--- src/rtl/gpio_v2_pkg.sv ---
`default_nettype none
// ============================================================================
// Module      : gpio_v2_pkg
// Description : Shared constants for the gpio_ctrl_v2 controller: register
//               byte addresses, CTRL bit positions and the debounce threshold.
// Revision    : 1.0 - initial release
// ============================================================================
package gpio_v2_pkg;

  // Register byte addresses (full 32-bit compare)
  localparam logic [31:0] ADR_IN      = 32'h0000_0000;
  localparam logic [31:0] ADR_OUT     = 32'h0000_0004;
  localparam logic [31:0] ADR_OE      = 32'h0000_0008;
  localparam logic [31:0] ADR_INTE    = 32'h0000_000C;
  localparam logic [31:0] ADR_PTRIG   = 32'h0000_0010;
  localparam logic [31:0] ADR_AUX     = 32'h0000_0014;
  localparam logic [31:0] ADR_CTRL    = 32'h0000_0018;
  localparam logic [31:0] ADR_INTS    = 32'h0000_001C;
  localparam logic [31:0] ADR_BOTH    = 32'h0000_0020;
  localparam logic [31:0] ADR_OUT_SET = 32'h0000_0024;
  localparam logic [31:0] ADR_OUT_CLR = 32'h0000_0028;
  localparam logic [31:0] ADR_OUT_TGL = 32'h0000_002C;
  localparam logic [31:0] ADR_DEB_EN  = 32'h0000_0030;
  localparam logic [31:0] ADR_DEB_PRD = 32'h0000_0034;

  // CTRL register bit positions
  localparam int CTRL_INTE_GLOBAL = 0;
  localparam int CTRL_INTS_ANY    = 1;

  // Number of consecutive disagreeing ticks before the filter follows syn
  localparam logic [1:0] DEB_THRESH = 2'd3;

endpackage
`default_nettype wire

--- src/rtl/gpio_ctrl_v2_if.sv ---
`default_nettype none
// ============================================================================
// Module      : gpio_ctrl_v2_if
// Description : Register bus between the fabric (master) and gpio_ctrl_v2
//               (slave).
//   gpio_we     : single-cycle write strobe
//   gpio_adr    : byte address
//   gpio_dat_i  : write data
//   gpio_dat_o  : registered read data
//   gpio_inta_o : interrupt request
// Revision    : 1.0 - initial release
// ============================================================================
interface gpio_ctrl_v2_if;
  logic        gpio_we;
  logic [31:0] gpio_adr;
  logic [31:0] gpio_dat_i;
  logic [31:0] gpio_dat_o;
  logic        gpio_inta_o;

  modport master (
    output gpio_we, gpio_adr, gpio_dat_i,
    input  gpio_dat_o, gpio_inta_o
  );

  modport slave (
    input  gpio_we, gpio_adr, gpio_dat_i,
    output gpio_dat_o, gpio_inta_o
  );
endinterface
`default_nettype wire

--- src/rtl/gpio_v2_infilt.sv ---
`default_nettype none
// ============================================================================
// Module      : gpio_v2_infilt
// Description : Per-bit input synchroniser followed by a tick-driven
//               debounce filter.
//   sys_clk, sys_rst : clock, synchronous active-high reset
//   in_pad_i         : asynchronous pad inputs
//   tick             : prescaler tick that advances the debounce counters
//   deb_en           : per-bit filter enable (0 = filt follows syn directly)
//   filt             : filtered input (registered)
//   filt_nxt         : value filt takes at the next edge
// Revision    : 1.0 - initial release
// ============================================================================
module gpio_v2_infilt #(
  parameter int WIDTH       = 32,
  parameter int SYNC_STAGES = 2
) (
  input  wire logic             sys_clk,
  input  wire logic             sys_rst,
  input  wire logic [WIDTH-1:0] in_pad_i,
  input  wire logic             tick,
  input  wire logic [WIDTH-1:0] deb_en,
  output logic      [WIDTH-1:0] filt,
  output logic      [WIDTH-1:0] filt_nxt
);
  import gpio_v2_pkg::*;

  logic [SYNC_STAGES-1:0][WIDTH-1:0] sync_q, sync_d;
  logic [WIDTH-1:0]                  syn;
  logic [WIDTH-1:0]                  filt_q, filt_d;
  logic [WIDTH-1:0][1:0]             cnt_q, cnt_d;

  assign syn      = sync_q[SYNC_STAGES-1];
  assign filt     = filt_q;
  assign filt_nxt = filt_d;

  always_comb begin
    // Stage 0 samples the pad, higher stages shift along.
    sync_d = {sync_q[SYNC_STAGES-2:0], in_pad_i};
    filt_d = filt_q;
    cnt_d  = cnt_q;
    for (int i = 0; i < WIDTH; i++) begin
      if (!deb_en[i]) begin
        filt_d[i] = syn[i];
        cnt_d[i]  = 2'd0;
      end else if (tick) begin
        if (syn[i] != filt_q[i]) begin
          // Third disagreeing tick in a row: accept the new level.
          if (cnt_q[i] == DEB_THRESH - 2'd1) begin
            filt_d[i] = syn[i];
            cnt_d[i]  = 2'd0;
          end else begin
            cnt_d[i] = cnt_q[i] + 2'd1;
          end
        end else begin
          cnt_d[i] = 2'd0;
        end
      end
    end
  end

  always_ff @(posedge sys_clk) begin
    if (sys_rst) begin
      sync_q <= '0;
      filt_q <= '0;
      cnt_q  <= '0;
    end else begin
      sync_q <= sync_d;
      filt_q <= filt_d;
      cnt_q  <= cnt_d;
    end
  end

endmodule
`default_nettype wire

--- src/rtl/gpio_ctrl_v2.sv ---
`default_nettype none
// ============================================================================
// Module      : gpio_ctrl_v2
// Description : Parametrised GPIO controller with register-mapped bus slave,
//               input synchroniser/debounce, edge interrupts (W1C status)
//               and atomic set/clear/toggle output aliases.
//   sys_clk, sys_rst : clock, synchronous active-high reset
//   bus              : register bus (slave side)
//   aux_i            : alternate-function output data
//   in_pad_i         : asynchronous pad inputs
//   out_pad_o        : pad output data
//   oen_padoe_o      : pad output enable (1 = drive)
// Revision    : 1.0 - initial release
// ============================================================================
module gpio_ctrl_v2 #(
  parameter int WIDTH       = 32,
  parameter int SYNC_STAGES = 2,
  parameter int DEB_CNT_W   = 8
) (
  input  wire logic             sys_clk,
  input  wire logic             sys_rst,
  gpio_ctrl_v2_if.slave         bus,
  input  wire logic [WIDTH-1:0] aux_i,
  input  wire logic [WIDTH-1:0] in_pad_i,
  output logic      [WIDTH-1:0] out_pad_o,
  output logic      [WIDTH-1:0] oen_padoe_o
);
  import gpio_v2_pkg::*;

  logic [WIDTH-1:0]     out_q, out_d, oe_q, oe_d, inte_q, inte_d;
  logic [WIDTH-1:0]     ptrig_q, ptrig_d, aux_q, aux_d, both_q, both_d;
  logic [WIDTH-1:0]     deb_en_q, deb_en_d, ints_q, ints_d;
  logic                 gie_q, gie_d, inta_q, inta_d;
  logic [DEB_CNT_W-1:0] prd_q, prd_d, pcnt_q, pcnt_d;
  logic [31:0]          dat_o_q, dat_o_d;

  logic [WIDTH-1:0]     wdat, w1c, filt, filt_nxt, rise, fall, ev;
  logic                 tick, wr_prd;

  gpio_v2_infilt #(
    .WIDTH       (WIDTH),
    .SYNC_STAGES (SYNC_STAGES)
  ) u_infilt (
    .sys_clk  (sys_clk),
    .sys_rst  (sys_rst),
    .in_pad_i (in_pad_i),
    .tick     (tick),
    .deb_en   (deb_en_q),
    .filt     (filt),
    .filt_nxt (filt_nxt)
  );

  assign wdat        = bus.gpio_dat_i[WIDTH-1:0];
  assign out_pad_o   = (out_q & ~aux_q) | (aux_i & aux_q);
  assign oen_padoe_o = oe_q;
  assign bus.gpio_dat_o  = dat_o_q;
  assign bus.gpio_inta_o = inta_q;

  // Edges are judged on the filter's next value so INTS sets on the same
  // edge that filt changes.
  assign rise = ~filt & filt_nxt;
  assign fall = filt & ~filt_nxt;
  assign ev   = inte_q & ((both_q & (rise | fall)) |
                          (~both_q & ((ptrig_q & rise) | (~ptrig_q & fall))));

  always_comb begin
    out_d    = out_q;
    oe_d     = oe_q;
    inte_d   = inte_q;
    ptrig_d  = ptrig_q;
    aux_d    = aux_q;
    both_d   = both_q;
    deb_en_d = deb_en_q;
    gie_d    = gie_q;
    prd_d    = prd_q;
    w1c      = '0;
    wr_prd   = 1'b0;
    if (bus.gpio_we) begin
      case (bus.gpio_adr)
        ADR_OUT:     out_d    = wdat;
        ADR_OE:      oe_d     = wdat;
        ADR_INTE:    inte_d   = wdat;
        ADR_PTRIG:   ptrig_d  = wdat;
        ADR_AUX:     aux_d    = wdat;
        ADR_CTRL:    gie_d    = bus.gpio_dat_i[CTRL_INTE_GLOBAL];
        ADR_INTS:    w1c      = wdat;
        ADR_BOTH:    both_d   = wdat;
        ADR_OUT_SET: out_d    = out_q | wdat;
        ADR_OUT_CLR: out_d    = out_q & ~wdat;
        ADR_OUT_TGL: out_d    = out_q ^ wdat;
        ADR_DEB_EN:  deb_en_d = wdat;
        ADR_DEB_PRD: begin
          prd_d  = bus.gpio_dat_i[DEB_CNT_W-1:0];
          wr_prd = 1'b1;
        end
        default: ;
      endcase
    end

    // New events win over a simultaneous clear.
    ints_d = (ints_q & ~w1c) | (ev & {WIDTH{gie_q}});
    inta_d = gie_q & (|ints_q);

    tick   = (pcnt_q == prd_q);
    pcnt_d = (wr_prd || tick) ? '0 : pcnt_q + 1'b1;

    dat_o_d = '0;
    case (bus.gpio_adr)
      ADR_IN:      dat_o_d[WIDTH-1:0] = filt;
      ADR_OUT:     dat_o_d[WIDTH-1:0] = out_q;
      ADR_OE:      dat_o_d[WIDTH-1:0] = oe_q;
      ADR_INTE:    dat_o_d[WIDTH-1:0] = inte_q;
      ADR_PTRIG:   dat_o_d[WIDTH-1:0] = ptrig_q;
      ADR_AUX:     dat_o_d[WIDTH-1:0] = aux_q;
      ADR_CTRL: begin
        dat_o_d[CTRL_INTE_GLOBAL] = gie_q;
        dat_o_d[CTRL_INTS_ANY]    = |ints_q;
      end
      ADR_INTS:    dat_o_d[WIDTH-1:0] = ints_q;
      ADR_BOTH:    dat_o_d[WIDTH-1:0] = both_q;
      ADR_DEB_EN:  dat_o_d[WIDTH-1:0] = deb_en_q;
      ADR_DEB_PRD: dat_o_d[DEB_CNT_W-1:0] = prd_q;
      default: ;
    endcase
  end

  always_ff @(posedge sys_clk) begin
    if (sys_rst) begin
      out_q    <= '0;
      oe_q     <= '0;
      inte_q   <= '0;
      ptrig_q  <= '0;
      aux_q    <= '0;
      both_q   <= '0;
      deb_en_q <= '0;
      ints_q   <= '0;
      gie_q    <= 1'b0;
      inta_q   <= 1'b0;
      prd_q    <= '0;
      pcnt_q   <= '0;
      dat_o_q  <= '0;
    end else begin
      out_q    <= out_d;
      oe_q     <= oe_d;
      inte_q   <= inte_d;
      ptrig_q  <= ptrig_d;
      aux_q    <= aux_d;
      both_q   <= both_d;
      deb_en_q <= deb_en_d;
      ints_q   <= ints_d;
      gie_q    <= gie_d;
      inta_q   <= inta_d;
      prd_q    <= prd_d;
      pcnt_q   <= pcnt_d;
      dat_o_q  <= dat_o_d;
    end
  end

endmodule
`default_nettype wire

--- src/flat_wrapper.sv ---
// flat-port wrapper written by rule: the top's interface ports become plain ports
module gpio_ctrl_v2_flat import gpio_v2_pkg::*;
#(
  parameter int WIDTH       = 32,
  parameter int SYNC_STAGES = 2,
  parameter int DEB_CNT_W   = 8
)
  (sys_clk, sys_rst, aux_i, in_pad_i, out_pad_o, oen_padoe_o, bus_gpio_we, bus_gpio_adr, bus_gpio_dat_i, bus_gpio_dat_o, bus_gpio_inta_o);
  gpio_ctrl_v2_if bus_i ();
  input  wire logic sys_clk;
  input  wire logic sys_rst;
  input  wire logic [WIDTH-1:0] aux_i;
  input  wire logic [WIDTH-1:0] in_pad_i;
  output logic      [WIDTH-1:0] out_pad_o;
  output logic      [WIDTH-1:0] oen_padoe_o;
  input wire logic [$bits(bus_i.gpio_we)-1:0] bus_gpio_we;
  input wire logic [$bits(bus_i.gpio_adr)-1:0] bus_gpio_adr;
  input wire logic [$bits(bus_i.gpio_dat_i)-1:0] bus_gpio_dat_i;
  output wire logic [$bits(bus_i.gpio_dat_o)-1:0] bus_gpio_dat_o;
  output wire logic [$bits(bus_i.gpio_inta_o)-1:0] bus_gpio_inta_o;
  assign bus_i.gpio_we = bus_gpio_we;
  assign bus_i.gpio_adr = bus_gpio_adr;
  assign bus_i.gpio_dat_i = bus_gpio_dat_i;
  assign bus_gpio_dat_o = bus_i.gpio_dat_o;
  assign bus_gpio_inta_o = bus_i.gpio_inta_o;
  gpio_ctrl_v2 #(.WIDTH(WIDTH), .SYNC_STAGES(SYNC_STAGES), .DEB_CNT_W(DEB_CNT_W)) u_core (.sys_clk(sys_clk), .sys_rst(sys_rst), .bus(bus_i), .aux_i(aux_i), .in_pad_i(in_pad_i), .out_pad_o(out_pad_o), .oen_padoe_o(oen_padoe_o));
endmodule
--- config.mk ---
export PLATFORM = ihp-sg13g2
export DESIGN_NAME = gpio_ctrl_v2_flat
export DESIGN_NICKNAME = d
export VERILOG_FILES = /design/src/rtl/gpio_v2_pkg.sv /design/src/rtl/gpio_ctrl_v2_if.sv /design/src/rtl/gpio_v2_infilt.sv /design/src/rtl/gpio_ctrl_v2.sv /design/src/flat_wrapper.sv
export SDC_FILE = /design/constraint.sdc
export NUM_CORES = 1
export LEC_CHECK = 0
export BUFFER_PORTS_ARGS = -buffer_cell sg13g2_buf_4
export CAP_MARGIN = 20
export CELL_PAD_IN_SITES_DETAIL_PLACEMENT = 1
export CELL_PAD_IN_SITES_GLOBAL_PLACEMENT = 1
export CORE_ASPECT_RATIO = 0.7
export CORE_MARGIN = 25
export CORE_UTILIZATION = 52
export DETAILED_ROUTE_END_ITERATION = 8
export HOLD_SLACK_MARGIN = 0.08
export PLACE_DENSITY = 0.95
export SYNTH_ARGS = -nofsm -noshare
export SYNTH_HDL_FRONTEND = slang
export SYNTH_HIERARCHICAL = 1
export SYNTH_SLANG_ARGS = --single-unit
--- constraint.sdc ---
create_clock -name sys_clk -period 4.1 [get_ports sys_clk]
set_input_delay 0.205 -clock sys_clk [delete_from_list [all_inputs] [get_ports sys_clk]]
set_output_delay 0.205 -clock sys_clk [all_outputs]
set_load 0.01 [all_outputs]
==> results of run 1 <==
==> cells in the final DEF (no fill, tap or decap), drive strengths merged, types with 30 or more instances in the layout <==
| master | count |
|---|---|
| a21o | 34 |
| a21oi | 363 |
| a22oi | 131 |
| and2 | 51 |
| and4 | 30 |
| buf | 559 |
| dfrbpq | 466 |
| dlygate4sd3 | 62 |
| inv | 102 |
| nand2 | 496 |
| nand2b | 74 |
| nand3 | 109 |
| nand3b | 159 |
| nor2 | 51 |
| nor2b | 96 |
| nor4 | 52 |
| o21ai | 191 |
| tiehi | 466 |
| xor2 | 36 |
==> worst min-delay path by stage <==
stage	startpoint	to	cells past startpoint
2_1_floorplan	u_core/u_infilt/sync_d[42]	u_core/u_infilt/syn[10]	1
3_3_place_gp	u_core/u_infilt/sync_d[34]	u_core/u_infilt/syn[2]	1
3_5_place_dp	u_core/u_infilt/sync_d[60]	u_core/u_infilt/syn[28]	1
4_1_cts	bus_gpio_dat_i[13]	u_core/out_q[13]	3
5_1_grt	bus_gpio_dat_i[13]	u_core/out_q[13]	3
6_report	bus_gpio_dat_i[13]	u_core/out_q[13]	3
==> timing repair <==
action | CTS | global route
endpoints found under the hold margin | 82 | 0
endpoints found under the setup margin | 0 | 0
hold buffers | 62 | 0
==> registers in the layout (all words and copies together) (netlist names) <==
signal,count
u_core/u_infilt/syn,32
u_core/bus.gpio_inta_o,1
u_core/prd_q,8
u_core/out_q,32
u_core/pcnt_q,8
u_core/aux_q,32
u_core/both_q,32
u_core/oen_padoe_o,32
u_core/u_infilt/filt,32
u_core/ptrig_q,32
u_core/deb_en_q,32
u_core/gie_q,1
u_core/u_infilt/cnt_q,64
u_core/ints_q,32
u_core/u_infilt/sync_d,32
u_core/inte_q,32
u_core/bus.gpio_dat_o,32
==> per-layer routing <==
metal	share of wire [%]	wire length, um	track usage [%]	vias up
Metal1	-	-	-	11000
Metal2	46	71000	41.4	12500
Metal3	40	60900	23.7	2441
Metal4	13	20200	3.35	135
Metal5	1.3	2080	0.337	-
==> cell type report <==
class	instances	area [um2]	share of cell area (%)
tie	466	3380	6.15
multi-input combinational	1934	18400	33.4
inverter	102	555	1.01
sequential	466	22800	41.5
clock buffer	82	3720	6.76
timing repair buffer	539	6130	11.1
==> worst reg2reg max path, stage by stage (launching register included) <==
cell      delay (ns)
dfrbpq_1        0.26
xnor2_1         0.14
nand4_1         0.21
nor2_1          0.56
buf_1           0.29
buf_1           0.20
buf_1           0.18
buf_1           0.19
nand3b_1        0.16
a21o_1          0.18
nand2_1         0.08
o21ai_1         0.06
o21ai_1         0.15
nand3_1         0.14
a21oi_1         0.08
==> cells by family after synthesis <==
family | synth area share (%)
xor+xnor | 1.54
other cells | 0.0328
simple gates | 24.0
mux | 0.0410
buf+inv | 6.87
flops | 51.6
compound gates | 15.9
==> power breakdown <==
group          switching (uW)  internal, uW
Sequential               21.3          6200
Clock                    1590          2910
Combinational             235           148
==> stage by stage <==
step	worst slack (ns)	utilization, %	std cells	cell area (um2)	total power, uW
6_report	1.08	65.3	3589	55000	11100
5_1_grt	0.931	65.3	3589	55000	11200
4_1_cts	1.20	65.3	3589	55000	11000
3_5_place_dp	1.31	59.7	3445	50300	6560
3_3_place_gp	1.42	59.7	3445	50300	6550
2_1_floorplan	2.56	-	3199	47600	6430
==> cells in the mapped netlist (all sizes together), types with 2 or more instances <==
library cell  instances
a21o                 34
a21oi               363
a22oi               131
and2                 51
and3                 12
and4                 30
buf                 231
dfrbpq              466
inv                 102
nand2               496
nand2b               74
nand3               109
nand3b              159
nand4                19
nor2                 51
nor2b                96
nor3                  9
nor4                 52
o21ai               191
or2                   5
or4                   2
tiehi                 2
xnor2                11
xor2                 36
==> results by group, run 1 <==
Setup path
  • Critical Path Sink: u_core/ints_q[15]
  • FF-to-FF Start: u_core/pcnt_q[5]
  • Reg2Reg Depth: 14
  • End of the worst register-to-register path: u_core/ints_q[15]
  • Crit path arrival time: 3.22 ns
  • CP Buf/Inv Count: 4
  • Max stage delay on crit path: 0.56 ns
  • Critical Path, Cell by Cell: xnor2_1 > nand4_1 > nor2_1 > buf_1 > buf_1 > buf_1 > buf_1 > nand3b_1 > a21o_1 > nand2_1 > o21ai_1 > o21ai_1 > nand3_1 > a21oi_1
  • Largest delay contributor family on the critical path: simple AND/OR/NAND/NOR gates
  • Crit Path Class: reg2reg
  • CP Data Required Time: 4.30 ns
  • Critical Path End Type: register
  • CP dominant cell by count: buf_1
  • Worst R2R Setup Slack: 1.08 ns
  • CP Launch Point: u_core/pcnt_q[5]
  • Crit-path max FO: 8
  • Cell depth of the worst setup path: 14
  • Crit-path slowest cell: nor2_1
  • Crit start category: register

GRT
  • Number of global-route vias before repair: 25500
  • Grt ovf: 0
  • Pin count of the biggest net entering global routing: 17
  • First-pass GRT wire length: 221000 um
  • Initial antenna violation count: 0
  • Overall routing resource usage: 16.6%

Finish
  • Area Growth Syn to Fin: 24.2%
  • Share of cells above drive strength 1: 10.1%
  • Antenna Cells: 0
  • Final nets: 3716
  • Filler cells: 5346

STA
  • Total Neg Setup Slack: 0 ns
  • Fmax: 331 MHz
  • Rel. slew slack: 68.5%
  • Slew Limit Fails: 0
  • Max-fanout violation count: 1
  • Clock Skew: 0.0111 ns
  • # setup viols final: 0
  • Hold_ws: 0.136 ns
  • Final hold violation count: 0
  • Worst-Margin Slew: 0.790 ns
  • Post-route minimum period: 3.02 ns
  • Crit share post-route: 73.7%
  • RSZ-0062 raised after global routing: no

Die
  • Boundary Pins: 228
  • Core area: 84200 um2
  • Die X: 399 um
  • Die area: 117000 um2
  • Die Y: 294 um
  • Tap cell count: 0
  • Starting Density: 52.6%
  • # rows: 64

Clock tree
  • Resized Gates After CTS: 0
  • Clock slew at reported path FFs: 0.03 ns
  • CTS Buffer Depth: 3
  • Root Buffer: buf_16
  • Num CTS Buffers: 76
  • CTS tree: done
  • Setup Fix Bufs, Post-CTS: 0
  • Clock Latency Late Sink: 0.33 ns
  • Clock Sinks: 466
  • CTS HTree Levels: 4

Power
  • Max rail drop VDD: 6.59 mV
  • Pwr dens: 202 nW/um2
  • P_leak: 1.75 uW

Synthesis
  • Post-synth top flop: dfrbpq_1
  • Yosys reg bits: 466
  • Mapped Area: 44300 um2
  • Post-synth top area share: 51.6%
  • Synth area leaders: dfrbpq_1 (52%), nand2_1 (8.1%), a21oi_1 (6.8%), nand3b_1 (4.6%), o21ai_1 (3.9%)
  • Post-Syn Instances: 2735
  • Netlist cell types: 35
  • Largest area contributor in the netlist: dfrbpq_1
  • Syn_area_per_cell: 16.2 um2
  • Synth warn: 5
  • Register area share after synthesis: 51.6%

Status
  • Status: finished, violations left
  • Failing checks: fanout limit

Route
  • Final WL: 154000 um
  • Vias per cell: 7.28
  • Routed Antenna Nets: 0
  • DR pass1 iterations: 6
  • DR vias: 26100
  • Drt drc: 0
  • DRT iter0 DRCs: 2810
  • Routed length per placed instance: 42.9 um

Placed design
  • I/O Buffers: 227
  • Gpl congestion: 0.533
  • HPWL Detailed: 100000 um

Flow run
  • Max-cap violations: 0

Worst hold path
  • Hold Crit Class: in2reg
Power figures use the tool's default switching activity.
==> inputs of run 2 (changes only) <==
--- a/config.mk
+++ b/config.mk
@@ -11,10 +11,10 @@
 export CELL_PAD_IN_SITES_GLOBAL_PLACEMENT = 1
 export CORE_ASPECT_RATIO = 0.7
 export CORE_MARGIN = 25
-export CORE_UTILIZATION = 52
+export CORE_UTILIZATION = 43
 export DETAILED_ROUTE_END_ITERATION = 8
 export HOLD_SLACK_MARGIN = 0.08
-export PLACE_DENSITY = 0.95
+export PLACE_DENSITY = 0.85
 export SYNTH_ARGS = -nofsm -noshare
 export SYNTH_HDL_FRONTEND = slang
 export SYNTH_HIERARCHICAL = 1
==> constraint.sdc (replaced) <==
create_clock -name sys_clk -period 2.66 [get_ports sys_clk]
set_input_delay 0.133 -clock sys_clk [delete_from_list [all_inputs] [get_ports sys_clk]]
set_output_delay 0.133 -clock sys_clk [all_outputs]
set_load 0.01 [all_outputs]
==> results by group, run 2 (synthesis gave the netlist of run 1 again) <==
Power
  • Gate power share: 3.2%
  • Total chip power: 16900 uW
  • Sw Ratio: 15.5%
  • P_leak: 2.82 uW
  • Psw: 2610 uW
  • Register share of total power: 56.8%
  • P_int: 14300 uW
  • Clock share of power: 40.0%
  • Max rail drop VDD: 7.27 mV
  • Pwr dens: 305 nW/um2

GRT
  • Initial antenna violation count: 1
  • First-pass GRT wire length: 186000 um
  • Grt ovf: 0
  • Number of global-route vias before repair: 23300
  • Pin count of the biggest net entering global routing: 17
  • Overall routing resource usage: 11.6%

Setup path
  • Crit-path max FO: 8
  • Crit Path Class: in2reg
  • CP Launch Point: bus_gpio_adr[9]
  • Critical Path End Type: register
  • Crit path arrival time: 2.49 ns
  • Cell depth of the worst setup path: 11
  • FF-to-FF Start: u_core/prd_q[0]
  • Reg2Reg Depth: 14
  • Critical Path, Cell by Cell: buf_4 > nor4_2 > and4_1 > buf_1 > and3_1 > and2_1 > buf_4 > buf_2 > nand2_1 > a21oi_1 > dlygate4sd3_1
  • Crit start category: input port
  • Worst R2R Setup Slack: 0.38 ns
  • Critical Path Sink: u_core/ptrig_q[2]
  • End of the worst register-to-register path: u_core/ints_q[16]
  • Crit-path slowest cell: dlygate4sd3_1
  • CP Buf/Inv Count: 5
  • Max stage delay on crit path: 0.38 ns
  • CP Data Required Time: 2.86 ns
  • CP dominant cell by count: buf_4
  • Largest delay contributor family on the critical path: simple AND/OR/NAND/NOR gates

Clock tree
  • Clock Latency Late Sink: 0.33 ns
  • Clock slew at reported path FFs: 0.03 ns
  • Root Buffer: buf_16
  • Num CTS Buffers: 76
  • CTS tree: done
  • CTS HTree Levels: 4
  • Setup Fix Bufs, Post-CTS: 0
  • CTS Buffer Depth: 3
  • Clock Sinks: 466

STA
  • Fmax: 437 MHz
  • Post-route minimum period: 2.29 ns
  • Total Neg Setup Slack: 0 ns
  • Rel. slew slack: 76.3%
  • Crit share post-route: 85.9%
  • Final hold violation count: 0
  • RSZ-0062 raised after global routing: no
  • Slew Limit Fails: 0
  • Worst-Margin Slew: 0.594 ns
  • # setup viols final: 0
  • Clock Skew: 0.0102 ns
  • Max-fanout violation count: 1

Finish
  • Share of cells above drive strength 1: 10.5%
  • Register area: 22800 um2
  • Area Growth Syn to Fin: 24.9%
  • Post-Layout Inst Area: 55300 um2
  • Final Non-Filler Cells: 3618
  • Most common library cell in the layout ignoring fill and taps: nand2_1
  • Final core utilization: 54.6%
  • Most frequent cells in the layout: nand2_1 (496), dfrbpq_1 (466), tiehi (466)
  • Max reg flops: 64
  • Final nets: 3745
  • Antenna Cells: 0
  • Filler cells: 6801
  • Area of the multi-input gates: 18400 um2
  • Largest reg by FF count: u_core/u_infilt/cnt_q

Die
  • Core area: 101000 um2
  • # rows: 70
  • Boundary Pins: 228
  • Tap cell count: 0
  • Die Y: 318 um
  • Starting Density: 43.7%
  • Die X: 434 um
  • Die area: 138000 um2

Placed design
  • Gpl congestion: 0.539
  • HPWL Detailed: 99600 um
  • Post-DP Area: 50500 um2
  • Placed Cells: 3470
  • I/O Buffers: 227

Status
  • Status: finished, violations left
  • Failing checks: fanout limit

Route
  • Routed Antenna Nets: 0
  • WL Metal3: 56600 um
  • Vias per cell: 6.32
  • DR pass1 iterations: 6
  • DR vias: 22900
  • DRT Metal2 WL: 64100 um
  • Routed length per placed instance: 35.1 um
  • Final WL: 127000 um
  • Drt drc: 0
  • DRT iter0 DRCs: 1860
  • Highest Signal Layer: Metal5
  • Metal4 wire length: 6070 um

Flow run
  • Max-cap violations: 0

Worst hold path
  • Hold Crit Class: in2reg
## run 2: cell count changes in the layout (fill, tap and decap cells not counted), sizes merged
cell,delta
buf,+25
dlygate4sd3,+4
## run 2: area by class of cell
type,instances,share of cell area [%]
Sequential cell,466,41.3
Multi-Input combinational cell,1934,33.3
Timing Repair Buffer,568,11.6
Tie cell,466,6.11
Inverter,102,1.00
Clock buffer,82,6.72
## run 2: metal layers
metal	vias to the layer above	GRT usage, %
Metal1	11100	-
Metal3	880	18.6
Metal4	30	0.523
Metal5	-	0.0706
Metal2	10900	28.0
## run 2: worst min-delay path by stage
| stage | from | to | slack [ns] | depth (start not counted) |
|---|---|---|---|---|
| 2_1_floorplan | in_pad_i[0] | u_core/u_infilt/sync_d[32] | 0.22 | 1 |
| 3_3_place_gp | u_core/u_infilt/sync_d[37] | u_core/u_infilt/syn[5] | 0.25 | 1 |
| 3_5_place_dp | u_core/u_infilt/sync_d[48] | u_core/u_infilt/syn[16] | 0.25 | 1 |
| 4_1_cts | bus_gpio_adr[3] | u_core/out_q[31] | 0.11 | 4 |
| 5_1_grt | bus_gpio_adr[3] | u_core/out_q[31] | 0.12 | 4 |
| 6_report | bus_gpio_adr[3] | u_core/out_q[31] | 0.17 | 4 |
## run 2: worst reg2reg max path: stages (launching register included)
cell and delay [ns]:
dfrbpq_1 0.24, xnor2_1 0.13, nand4_1 0.13, nor2_1 0.20
buf_2 0.17, buf_1 0.16, buf_2 0.18, buf_1 0.19
nand3b_1 0.15, a21o_1 0.16, nand2_1 0.06, o21ai_1 0.07
o21ai_1 0.12, nand3_1 0.10, a21oi_1 0.09
## run 2: what timing repair did
item                       4_1_cts  5_1_grt
gates resized for setup          0        0
setup endpoints to repair        0        0
hold endpoints to repair       100        0
hold buffers                    66        0
## run 2: metrics by stage
| step | hold WS [ns] | worst slack, ns |
|---|---|---|
| 3_3_place_gp | 0.250 | 0.411 |
| 2_1_floorplan | 0.223 | 1.12 |
| 6_report | 0.170 | 0.374 |
| 5_1_grt | 0.123 | 0.202 |
| 4_1_cts | 0.108 | 0.378 |
| 3_5_place_dp | 0.250 | 0.334 |
## run 2: power groups by stage
stage          combinational, uW  sequential (uW)  clock, uW
4_1_cts                      525             9580       6750
3_5_place_dp                 460             9660          0
2_1_floorplan                269             9640          0
5_1_grt                      598             9590       7010
6_report                     546             9580       6740
3_3_place_gp                 446             9660          0
==> inputs of run 3 (changes only) <==
--- a/config.mk
+++ b/config.mk
@@ -6,15 +6,14 @@
 export NUM_CORES = 1
 export LEC_CHECK = 0
 export BUFFER_PORTS_ARGS = -buffer_cell sg13g2_buf_4
-export CAP_MARGIN = 20
 export CELL_PAD_IN_SITES_DETAIL_PLACEMENT = 1
 export CELL_PAD_IN_SITES_GLOBAL_PLACEMENT = 1
-export CORE_ASPECT_RATIO = 0.7
+export CORE_ASPECT_RATIO = 1.4
 export CORE_MARGIN = 25
-export CORE_UTILIZATION = 43
+export CORE_UTILIZATION = 52
 export DETAILED_ROUTE_END_ITERATION = 8
 export HOLD_SLACK_MARGIN = 0.08
-export PLACE_DENSITY = 0.85
+export PLACE_DENSITY = 0.95
 export SYNTH_ARGS = -nofsm -noshare
 export SYNTH_HDL_FRONTEND = slang
 export SYNTH_HIERARCHICAL = 1
==> constraint.sdc (replaced) <==
create_clock -name sys_clk -period 2.9 [get_ports sys_clk]
set_input_delay 0.145 -clock sys_clk [delete_from_list [all_inputs] [get_ports sys_clk]]
set_output_delay 0.145 -clock sys_clk [all_outputs]
set_load 0.01 [all_outputs]
==> results by group, run 3 (synthesis gave the netlist of run 1 again) <==
Finish
  • Final core utilization: 66.0%
  • Max reg flops: 64
  • Most common library cell in the layout ignoring fill and taps: nand2_1
  • Largest reg by FF count: u_core/u_infilt/cnt_q
  • Share of cells above drive strength 1: 10.3%
  • Antenna Cells: 0
  • Area Growth Syn to Fin: 24.6%
  • Most frequent cells in the layout: nand2_1 (496), dfrbpq_1 (466), tiehi (466)
  • Final nets: 3733

Status
  • Status: finished, violations left
  • Failing checks: fanout limit

Die
  • Die X: 297 um
  • Die area: 117000 um2
  • Tap cell count: 0
  • Starting Density: 53.0%
  • Die Y: 395 um
  • Boundary Pins: 228
  • # rows: 90
  • Core area: 83600 um2

STA
  • Total Neg Setup Slack: 0 ns
  • Clock Skew: 0.00743 ns
  • Final hold violation count: 0
  • Rel. slew slack: 78.1%
  • RSZ-0062 raised after global routing: no
  • Crit share post-route: 83.3%
  • Post-route minimum period: 2.42 ns
  • Fmax: 414 MHz
  • # setup viols final: 0
  • Slew Limit Fails: 0
  • Worst-Margin Slew: 0.548 ns
  • Max-fanout violation count: 1

Placed design
  • HPWL Detailed: 92900 um
  • Gpl congestion: 0.565
  • I/O Buffers: 227

Worst hold path
  • Hold Crit Class: in2reg

Clock tree
  • CTS tree: done
  • Clock Latency Late Sink: 0.32 ns
  • Setup Fix Bufs, Post-CTS: 0
  • Clock Sinks: 466
  • Clock slew at reported path FFs: 0.03 ns
  • CTS Buffer Depth: 3
  • Root Buffer: buf_16
  • Num CTS Buffers: 76
  • CTS HTree Levels: 4

Setup path
  • Crit start category: register
  • Crit path arrival time: 2.59 ns
  • Critical Path, Cell by Cell: xnor2_1 > nand4_1 > nor2_1 > buf_2 > buf_1 > nand3b_1 > nand3_1 > nand2_1 > nand3b_1 > o21ai_1 > nand3_1 > a21oi_1
  • Critical Path End Type: register
  • Crit-path max FO: 8
  • Crit-path slowest cell: nor2_1
  • CP Data Required Time: 3.08 ns
  • CP Buf/Inv Count: 2
  • Crit Path Class: reg2reg
  • Max stage delay on crit path: 0.32 ns
  • Largest delay contributor family on the critical path: simple AND/OR/NAND/NOR gates

Route
  • Drt drc: 0
  • Final WL: 138000 um
  • Routed Antenna Nets: 0
  • Metal4 wire length: 13700 um
  • Routed length per placed instance: 38.4 um
  • DRT iter0 DRCs: 2484
  • WL Metal3: 58700 um
  • DR vias: 25100
  • DR pass1 iterations: 5
  • Vias per cell: 6.96
  • DRT Metal2 WL: 65700 um

GRT
  • Initial antenna violation count: 0
  • Overall routing resource usage: 15.2%
  • First-pass GRT wire length: 204000 um
  • Pin count of the biggest net entering global routing: 17
  • Number of global-route vias before repair: 24500
  • Grt ovf: 0

Power
  • Pwr dens: 282 nW/um2
  • Max rail drop VDD: 20.2 mV
  • P_leak: 1.71 uW

Flow run
  • Max-cap violations: 0
[run 3: metrics by stage]
stage | std cells | area (um2) | hold slack [ns] | worst slack [ns] | power [uW]
detailed placement | 3459 | 50400 | 0.250 | 0.641 | 9270
finish | 3606 | 55200 | 0.208 | 0.484 | 15500
global placement | 3459 | 50400 | 0.249 | 0.725 | 9260
global route | 3606 | 55200 | 0.195 | 0.282 | 15800
floorplan | 3199 | 47600 | 0.235 | 1.36 | 9090
CTS | 3606 | 55200 | 0.149 | 0.481 | 15500
[run 3: timing repair]
item / 4_1_cts / 5_1_grt
hold buffers: 65 / 0
gates resized for setup: 0 / 0
endpoints found under the hold margin: 98 / 0
[run 3: layout make-up]
type | count | area [um2]
clock buffer | 82 | 3720
fill | 5276 | 28400
inverter | 102 | 555
multi-input combinational | 1934 | 18400
sequential | 466 | 22800
tie | 466 | 3380
timing repair buffer | 556 | 6310
[run 3: worst reg2reg max path: stages (launching register included)]
cell      delay [ns]
dfrbpq_1        0.23
xnor2_1         0.13
nand4_1         0.14
nor2_1          0.32
buf_2           0.27
buf_1           0.24
nand3b_1        0.19
nand3_1         0.11
nand2_1         0.12
nand3b_1        0.16
o21ai_1         0.07
nand3_1         0.15
a21oi_1         0.13
[run 3: power breakdown]
part           total [uW]  internal, uW  switching [uW]
logic                 529           211             317
clock network        6230          4110            2120
registers            8790          8760            27.8
[run 3: worst paths after layout]
kind         slack, ns                       to                  startpoint  cells past startpoint
min reg2reg       0.25  u_core/u_infilt/syn[13]  u_core/u_infilt/sync_d[45]                      1
min               0.21         u_core/out_q[31]             bus_gpio_adr[3]                      4
max reg2reg       0.48        u_core/ints_q[19]             u_core/prd_q[5]                     12
max               0.48        u_core/ints_q[19]             u_core/prd_q[5]                     12
[run 3: per-layer routing]
metal	track usage (%)	part of all wire (%)
Metal5	0	0.26
Metal2	38.4	47
Metal4	1.57	9.9
Metal3	22.5	42
